[src/rtl/print_number_fmt.sv]
// Formats a latched unsigned value as decimal (double-dabble) or hex ASCII digits plus an optional CR/LF, streamed one byte at a time to the UART.
// Latency: WIDTH (dec) or 1 (hex) conversion cycles, then one byte per tx_start/tx_busy handshake; bytes stall in SEND while tx_busy is high.
module print_number_fmt #(
    parameter int WIDTH        = 16,
    parameter int DEC_DIGITS   = 5,
    parameter int TERM         = 2,
    parameter int BUSY_TIMEOUT = 1023
) (
    input  logic             clk,
    input  logic             rst_n,
    input  logic             start,
    input  logic [WIDTH-1:0] value,
    input  logic             hex_mode,
    input  logic             suppress_zeros,
    input  logic             tx_busy,
    output logic             tx_start,
    output logic [7:0]       tx_data,
    output logic             busy,
    output logic             done
);
    localparam int HEX_DIGITS = (WIDTH + 3) / 4;
    localparam int MAXD       = (DEC_DIGITS > HEX_DIGITS) ? DEC_DIGITS : HEX_DIGITS;
    localparam int DB         = DEC_DIGITS * 4;
    localparam int IW         = $clog2(MAXD + 1);
    localparam int CW         = $clog2(WIDTH + 1);
    localparam int TW         = $clog2(BUSY_TIMEOUT + 2);

    typedef enum logic [3:0] {
        S_IDLE, S_CONVERT, S_SELECT, S_SEND, S_WAIT_HI,
        S_WAIT_LO, S_NEXT, S_TERM_SEL, S_DONE
    } state_t;

    state_t            state_q, state_d;
    logic              start_q;
    logic [WIDTH-1:0]  val_q, val_d;
    logic              hex_q, hex_d, sup_q, sup_d, nz_q, nz_d;
    logic [MAXD*4-1:0] dig_q, dig_d;
    logic [CW-1:0]     cnt_q, cnt_d;
    logic [IW-1:0]     idx_q, idx_d;
    logic [1:0]        term_q, term_d;
    logic [TW-1:0]     to_q, to_d;
    logic              tx_start_q, tx_start_d, busy_q, busy_d, done_q, done_d;
    logic [7:0]        tx_data_q, tx_data_d;

    logic [DB-1:0]     bcd;
    logic [3:0]        cur_dig;
    logic [IW-1:0]     msd_idx;
    logic              start_edge;

    function automatic logic [7:0] to_ascii(input logic [3:0] d);
        return (d < 4'd10) ? (8'h30 + {4'h0, d}) : (8'h37 + {4'h0, d});
    endfunction

    assign start_edge = start & ~start_q;
    assign cur_dig    = dig_q[{idx_q, 2'b00} +: 4];
    assign msd_idx    = hex_q ? IW'(HEX_DIGITS - 1) : IW'(DEC_DIGITS - 1);

    // One double-dabble step; the top-digit carry falls off, giving mod 10^DEC_DIGITS.
    always_comb begin
        bcd = dig_q[DB-1:0];
        for (int i = 0; i < DEC_DIGITS; i++) begin
            if (bcd[i*4 +: 4] >= 4'd5) bcd[i*4 +: 4] = bcd[i*4 +: 4] + 4'd3;
        end
        bcd = {bcd[DB-2:0], val_q[WIDTH-1]};
    end

    always_comb begin
        state_d    = state_q;
        val_d      = val_q;
        hex_d      = hex_q;
        sup_d      = sup_q;
        nz_d       = nz_q;
        dig_d      = dig_q;
        cnt_d      = cnt_q;
        idx_d      = idx_q;
        term_d     = term_q;
        to_d       = to_q;
        tx_data_d  = tx_data_q;
        busy_d     = busy_q;
        tx_start_d = 1'b0;
        done_d     = 1'b0;
        case (state_q)
            S_IDLE: begin
                if (start_edge) begin
                    val_d   = value;
                    hex_d   = hex_mode;
                    sup_d   = suppress_zeros;
                    nz_d    = 1'b0;
                    dig_d   = '0;
                    cnt_d   = '0;
                    term_d  = '0;
                    busy_d  = 1'b1;
                    state_d = S_CONVERT;
                end
            end
            S_CONVERT: begin
                if (hex_q) begin
                    dig_d             = '0;
                    dig_d[WIDTH-1:0]  = val_q;
                    idx_d             = msd_idx;
                    state_d           = S_SELECT;
                end else begin
                    dig_d          = '0;
                    dig_d[DB-1:0]  = bcd;
                    val_d          = val_q << 1;
                    cnt_d          = cnt_q + 1'b1;
                    if (cnt_q == CW'(WIDTH - 1)) begin
                        idx_d   = msd_idx;
                        state_d = S_SELECT;
                    end
                end
            end
            S_SELECT: begin
                if (sup_q && cur_dig == 4'd0 && idx_q != '0 && !nz_q) begin
                    idx_d = idx_q - 1'b1;
                end else begin
                    tx_data_d = to_ascii(cur_dig);
                    if (cur_dig != 4'd0) nz_d = 1'b1;
                    state_d = S_SEND;
                end
            end
            S_SEND: begin
                if (!tx_busy) begin
                    tx_start_d = 1'b1;
                    to_d       = '0;
                    state_d    = S_WAIT_HI;
                end
            end
            S_WAIT_HI: begin
                if (tx_busy)                          state_d = S_WAIT_LO;
                else if (to_q == TW'(BUSY_TIMEOUT))   state_d = S_NEXT;
                else                                  to_d    = to_q + 1'b1;
            end
            S_WAIT_LO: begin
                if (!tx_busy) state_d = S_NEXT;
            end
            S_NEXT: begin
                if (idx_q != '0) begin
                    idx_d   = idx_q - 1'b1;
                    state_d = S_SELECT;
                end else begin
                    state_d = S_TERM_SEL;
                end
            end
            S_TERM_SEL: begin
                if (int'(term_q) < TERM) begin
                    tx_data_d = (TERM == 2 && term_q == 2'd0) ? 8'h0D : 8'h0A;
                    term_d    = term_q + 1'b1;
                    state_d   = S_SEND;
                end else begin
                    done_d  = 1'b1;
                    state_d = S_DONE;
                end
            end
            S_DONE: begin
                busy_d  = 1'b0;
                state_d = S_IDLE;
            end
            default: state_d = S_IDLE;
        endcase
    end

    always_ff @(posedge clk or negedge rst_n) begin
        if (!rst_n) begin
            state_q    <= S_IDLE;
            start_q    <= 1'b0;
            val_q      <= '0;
            hex_q      <= 1'b0;
            sup_q      <= 1'b0;
            nz_q       <= 1'b0;
            dig_q      <= '0;
            cnt_q      <= '0;
            idx_q      <= '0;
            term_q     <= '0;
            to_q       <= '0;
            tx_start_q <= 1'b0;
            tx_data_q  <= 8'h30;
            busy_q     <= 1'b0;
            done_q     <= 1'b0;
        end else begin
            state_q    <= state_d;
            start_q    <= start;
            val_q      <= val_d;
            hex_q      <= hex_d;
            sup_q      <= sup_d;
            nz_q       <= nz_d;
            dig_q      <= dig_d;
            cnt_q      <= cnt_d;
            idx_q      <= idx_d;
            term_q     <= term_d;
            to_q       <= to_d;
            tx_start_q <= tx_start_d;
            tx_data_q  <= tx_data_d;
            busy_q     <= busy_d;
            done_q     <= done_d;
        end
    end

    assign tx_start = tx_start_q;
    assign tx_data  = tx_data_q;
    assign busy     = busy_q;
    assign done     = done_q;
endmodule

[config.mk]
export PLATFORM = ihp-sg13g2
export DESIGN_NAME = print_number_fmt
export DESIGN_NICKNAME = d
export VERILOG_FILES = /design/src/rtl/print_number_fmt.sv
export SDC_FILE = /design/constraint.sdc
export NUM_CORES = 1
export LEC_CHECK = 0
export BUFFER_PORTS_ARGS = -buffer_cell sg13g2_buf_2
export CELL_PAD_IN_SITES_DETAIL_PLACEMENT = 1
export CELL_PAD_IN_SITES_GLOBAL_PLACEMENT = 1
export CORE_MARGIN = 25
export CORE_UTILIZATION = 25
export DETAILED_ROUTE_END_ITERATION = 10
export GPL_TIMING_DRIVEN = 0
export PLACE_DENSITY_LB_ADDON = 0.1
export SETUP_SLACK_MARGIN = 0.2
export SLEW_MARGIN = 20
export SYNTH_ARGS = -nofsm -noshare
export SYNTH_HDL_FRONTEND = slang
export SYNTH_SLANG_ARGS = --single-unit
[constraint.sdc]
create_clock -name clk -period 2.01 [get_ports clk]
set_clock_uncertainty 0.15 [all_clocks]
set_input_delay 0.3015 -clock clk [delete_from_list [all_inputs] [get_ports clk]]
set_output_delay 0.3015 -clock clk [all_outputs]
set_load 0.02 [all_outputs]
**After elaboration in Yosys (flattened, before gate mapping)**

Cells that the tools add are included.

- $add $sub $neg: 11
- $lt $le $gt $ge: 7
- Eq/ne operators: 23
- Shift-type cells: 1
- Multiplexer cells: 53
- Bitwise gates (word level): 2
- Reductions and logical operators: 26

Operator list:

| operator | number |
|---|---|
| 4-bit two-way mux | 13 |
| 20-bit two-way mux | 2 |
| 20-bit case mux with 2 select lines | 1 |
| 11-bit two-way mux | 3 |
| 16-bit two-way mux | 2 |
| 16-bit case mux with 2 select lines | 1 |
| 4-bit case mux with 8 select lines | 1 |
| 3-bit two-way mux | 8 |
| 2-bit inequality test (second input constant) | 11 |
| 11-bit case mux with 2 select lines | 1 |
| 4-bit by 3-bit greater-or-equal comparator with 1-bit output (second input constant) | 5 |
| 20-bit by 6-bit indexed part select with 4-bit output | 1 |
| 4-bit by 2-bit adder with 4-bit output (second input constant) | 4 |
| 4-bit by 3-bit == test with 1-bit output (second input constant) | 4 |
| 8-bit two-way mux | 2 |
| 8-bit case mux with 2 select lines | 1 |
| 6-bit by 4-bit adder with 7-bit output (first input constant) | 2 |
| 4-bit AND reduction | 3 |
| 2-bit nonzero test | 6 |
| 11-bit by 1-bit adder with 11-bit output (second input constant) | 1 |
| 11-bit by 10-bit == test with 1-bit output (second input constant) | 1 |
| 5-bit two-way mux | 2 |
| 5-bit case mux with 2 select lines | 1 |
| 3-bit case mux with 3 select lines | 1 |
| 27 further kinds | 46 |

- Register bits: 76
- Input bits: 22
- Word-level logic and storage cells: 138

**Logic depth before layout (Yosys ltp)**

- Word-level depth: 7
- Mapped depth: 10

**Worst setup path after synthesis**

Ideal clock, no wire load.

- Path type: register -> register
- Start: register idx_q[1]
- End: register idx_q[1]
- Arrival: 1.228 ns
- Required time: 1.722 ns
- Path slack: 0.494 ns
- Cell stages (with the launch flop): 9
- Path buffers: 2
- Cell sequence: dfrbpq_1 > buf_16 > mux2_1 > a22oi_1 > and4_1 > nand4_1 > buf_4 > a21o_1 > a221oi_1

- Longest elaborated chain between the ends: 7
- Elaborated cells on any way between the ends: 13
- Classes of those cells: add/sub (1); eq/ne (2); shift (1); mux (3); reduce/logical (6)

Ends and longest elaborated chain:

| item | line | text |
|---|---|---|
| start: declaration | 39 | `logic [IW-1:0] idx_q, idx_d;` |
| start signal: assignment | 189 | `idx_q <= idx_d;` |
| 20-bit by 6-bit indexed part select with 4-bit output | 55 | `assign cur_dig = dig_q[{idx_q, 2'b00} +: 4];` |
| 4-bit logical NOT | 114 | `if (sup_q && cur_dig == 4'd0 && idx_q != '0 && !nz_q) begin` |
| 1-bit logical AND (3 in series) | 114 |  |
| 2-bit inequality test (no source line) | n/a |  |
| 4-bit AND reduction (no source line) | n/a |  |

Several ways; a longest one is shown, not always the timed one. The select of a mux whose other input is x is not followed.
A chain may end at the register's enable or synchronous reset.

**Final worst setup path**

- Start: register idx_q[1]
- End: register tx_data_q[0] (netlist: tx_data[0])

- Longest elaborated chain between the ends: 7
- Elaborated cells on any way between the ends: 14
- Classes of those cells: add/sub (2); order compare (1); eq/ne (1); shift (1); mux (3); reduce/logical (6)

Ends and longest elaborated chain:

| item | line | text |
|---|---|---|
| branches (longest 7 deep; another with 6-bit by 4-bit adder with 7-bit output) | n/a |  |
| end signal: assignment | 193 | `tx_data_q <= tx_data_d;` |
| end: declaration | 43 | `logic [7:0] tx_data_q, tx_data_d;` |

Parallel ways; which one is timed is not known. The select of a mux whose other input is x is not followed.

==> flow_summary.json <==
{
  "status": "finished with violations",
  "failed_checks": "fanout limit",
  "post_layout_nonfiller_instances": 645,
  "post_route_cells_drive_above_1_share_pct": 17.98,
  "p_sw_mw": 2.257,
  "final_common_cell": "o21ai_1",
  "coreArea_um2": 32060,
  "fin_util_pct": 31.16,
  "placedCellCount": 595,
  "clock_latency_ns": 0.30,
  "power.leakage_nw": 1388,
  "cts_buffers": 17,
  "path_buf_inv": 11,
  "ir_drop_mv": 6.821,
  "hold_viol_final": 0,
  "multi_input_area_um2": 3888,
  "place_area_um2": 8811,
  "cp_slowest_cell": "dfrbpq_2",
  "vias": 3945,
  "grt_max_degree": 17,
  "die_w_um": 231.4,
  "path_class": "reg2reg",
  "start_util_pct": 25.65,
  "hp-class": "in2reg",
  "syn_nets": 544,
  "p_clk_share_pct": 22.9,
  "cts_tree": "built",
  "path_clk_slew_ns": 0.03,
  "worst_path_most_repeated_cell": "buf_1",
  "die_area_um2": 53540,
  "fp.dieH_um": 231.4,
  "viasPerCell": 6.116,
  "busiest_layer": "Metal2",
  "seq_area_um2": 3629,
  "syn_inst": 522,
  "io_pins": 33,
  "fin_area_um2": 9992,
  "slew_violations": 0,
  "wl_metal3_mm": 8.934,
  "rows": 47,
  "cp.arrival_ns": 1.84,
  "port_buffers": 31,
  "critPathCaptureType": "flop",
  "finalSetupViolCount": 0,
  "nNetsFinal": 663,
  "path_cells": "buf_16 > buf_16 > mux2_1 > a22oi_1 > buf_1 > buf_1 > buf_2 > buf_1 > buf_1 > buf_2 > buf_1 > buf_1 > buf_2 > nand2_2 > xnor2_1 > a221oi_1",
  "htreeDepth": 4,
  "grt_setup_unrepaired": "yes",
  "metal2_length_mm": 10.65,
  "timing.hold.ws_ns": 0.01914,
  "layout_setup_ws_ns": 0.1813,
  "drc": 0,
  "crit_path_max_incr_delay_ns": 0.20,
  "routedWlPerCell_um": 30.68,
  "pre_cts_slack_ns": -0.1605,
  "worst_pin_slew_ns": 0.3105,
  "combPwrFrac_pct": 38.9,
  "place_hpwl_mm": 15.12,
  "min_period_ns": 1.829,
  "first_pass_iters": 4,
  "fillers": 2306,
  "syn_avg_cell_area_um2": 15.76,
  "syn-cell-area_um2": 8225,
  "slew_headroom_pct": 87.62,
  "seqPwrFrac_pct": 38.2,
  "switching_share_pct": 29.80,
  "cp.required_ns": 2.02,
  "grt_pass1_wl_mm": 30.10,
  "fmax_ghz": 0.5468,
  "cts-root-buf": "buf_8",
  "first_iter_violations": 149,
  "power.internal_mw": 5.315,
  "n_antenna_cell": 0,
  "synth_cell_types": 38,
  "grt_util_metal3_pct": 8.164,
  "yosysWarnings": 1,
  "grtUsagemetal2_pct": 12.09,
  "layout_common_cells": "o21ai_1, dfrbpq_1, buf_1",
  "ys_ff_latch": 74,
  "num_tap_cells": 0,
  "grt_use_total_pct": 4.974,
  "antenna_found_initial": 0,
  "synthFlopType": "dfrbpq_1",
  "ant_nets": 0,
  "worst_setup_path_start_kind": "flop",
  "metal4_usage_pct": 0.04014,
  "crit_path_max_fanout": 4,
  "grt_remaining_overflow": 0,
  "max_cap_viol_count": 0,
  "p_per_area_nw_per_um2": 758.0,
  "wl_metal4_um": 210,
  "cts_buffer_depth": 2,
  "grt_pass1_vias": 4343,
  "setup_tns_ns": 0,
  "syn_to_final_growth_pct": 21.49,
  "critPathTopFamily": "buffers and inverters",
  "ys_seq_area_share_pct": 44.08,
  "routed_wl_mm": 19.79,
  "period_share_pct": 90.98,
  "cts_sinks": 74,
  "drv_fanout": 1,
  "gp_congestion": 0.4684,
  "power.total_mw": 7.574
}
==> power groups by stage <==
stage,clock (mW),combinational (mW),sequential [mW]
detailed placement,0,2.72,2.92
global placement,0,2.55,2.91
global route,1.83,3.24,2.94
floorplan,0,1.93,2.88
CTS,1.77,2.82,2.91
finish,1.73,2.94,2.90
==> flip-flops by register name, summed over array words and instances (netlist names), 2 cells and up <==
register  flops
dig_q        20
val_q        16
to_q         11
tx_data       6
cnt_q         5
state_q       4
idx_q         3
term_q        2
==> layout make-up <==
cell class,instances,share of cell area (%)
repair buffers,100,9.588
flip-flops and latches,74,36.32
clock inverters,6,0.3269
tie cells,1,0.07263
multi-input cells,373,38.91
plain buffers,51,5.956
clock buffers,17,7.500
inverters,23,1.326
==> what timing repair did <==
item | in CTS | in global routing
cloned | 0 | 0
hold buffers | 1 | 0
setup endpoints to repair | 36 | 40
resized for setup | 19 | 23
setup buffers | 12 | 14
endpoints found under the hold margin | 1 | 0
pin swaps | 4 | 12
==> routing by layer <==
metal | up-vias | part of all wire, %
Metal1 | 2098 | -
Metal2 | 1812 | 54
Metal3 | 35 | 45
Metal4 | 0 | 1.1
Metal5 | - | 0
==> cell usage after synthesis, drive strengths merged (3+ instances only) <==
cell type	number	share of area (%)
or2	9	1.0
dfrbpq	74	44
nor2b	10	1.1
nand2b	13	1.5
nand3b	6	0.93
nand4	3	0.40
a21o	9	1.4
and2	12	1.3
xor2	3	0.53
nand3	9	0.99
xnor2	4	0.71
a221oi	8	1.4
buf	51	7.2
nor2	52	4.6
inv	23	1.6
and4	4	0.71
o21ai	73	8.1
nor3	7	0.77
nand2	44	3.9
mux2	44	9.8
a22oi	15	2.0
a21oi	40	4.5
==> path summary, 6_finish.rpt <==
path / from / end / slack [ns] / cells after the start
max: idx_q[1] / tx_data[0] / 0.18 / 16
min: hex_mode / hex_q / 0.02 / 3
max reg2reg: idx_q[1] / tx_data[0] / 0.18 / 16
min reg2reg: to_q[10] / to_q[10] / 0.13 / 2
max in group asynchronous: rst_n / dig_q[11] / 0.75 / 5
min in group asynchronous: rst_n / to_q[10] / 0.33 / 3
==> tightest hold or removal path: stages <==
cell and delay [ns]:
buf_2 0.06, nand2_1 0.03, o21ai_1 0.04
==> cells by family (layout without fill, tap and decap cells) <==
group                  Yosys count  in the layout  synth area share (%)
AO/OA/AOI/OAI                  145            145                 17.38
XOR/XNOR                         7              7                 1.235
buffers and inverters           74            197                 8.825
flip-flops                      74             74                 44.08
multiplexers                    44             44                 9.818
other                            1              1               0.08825
AND/OR/NAND/NOR                177            177                 18.58
(Power assumes the default switching activity.)
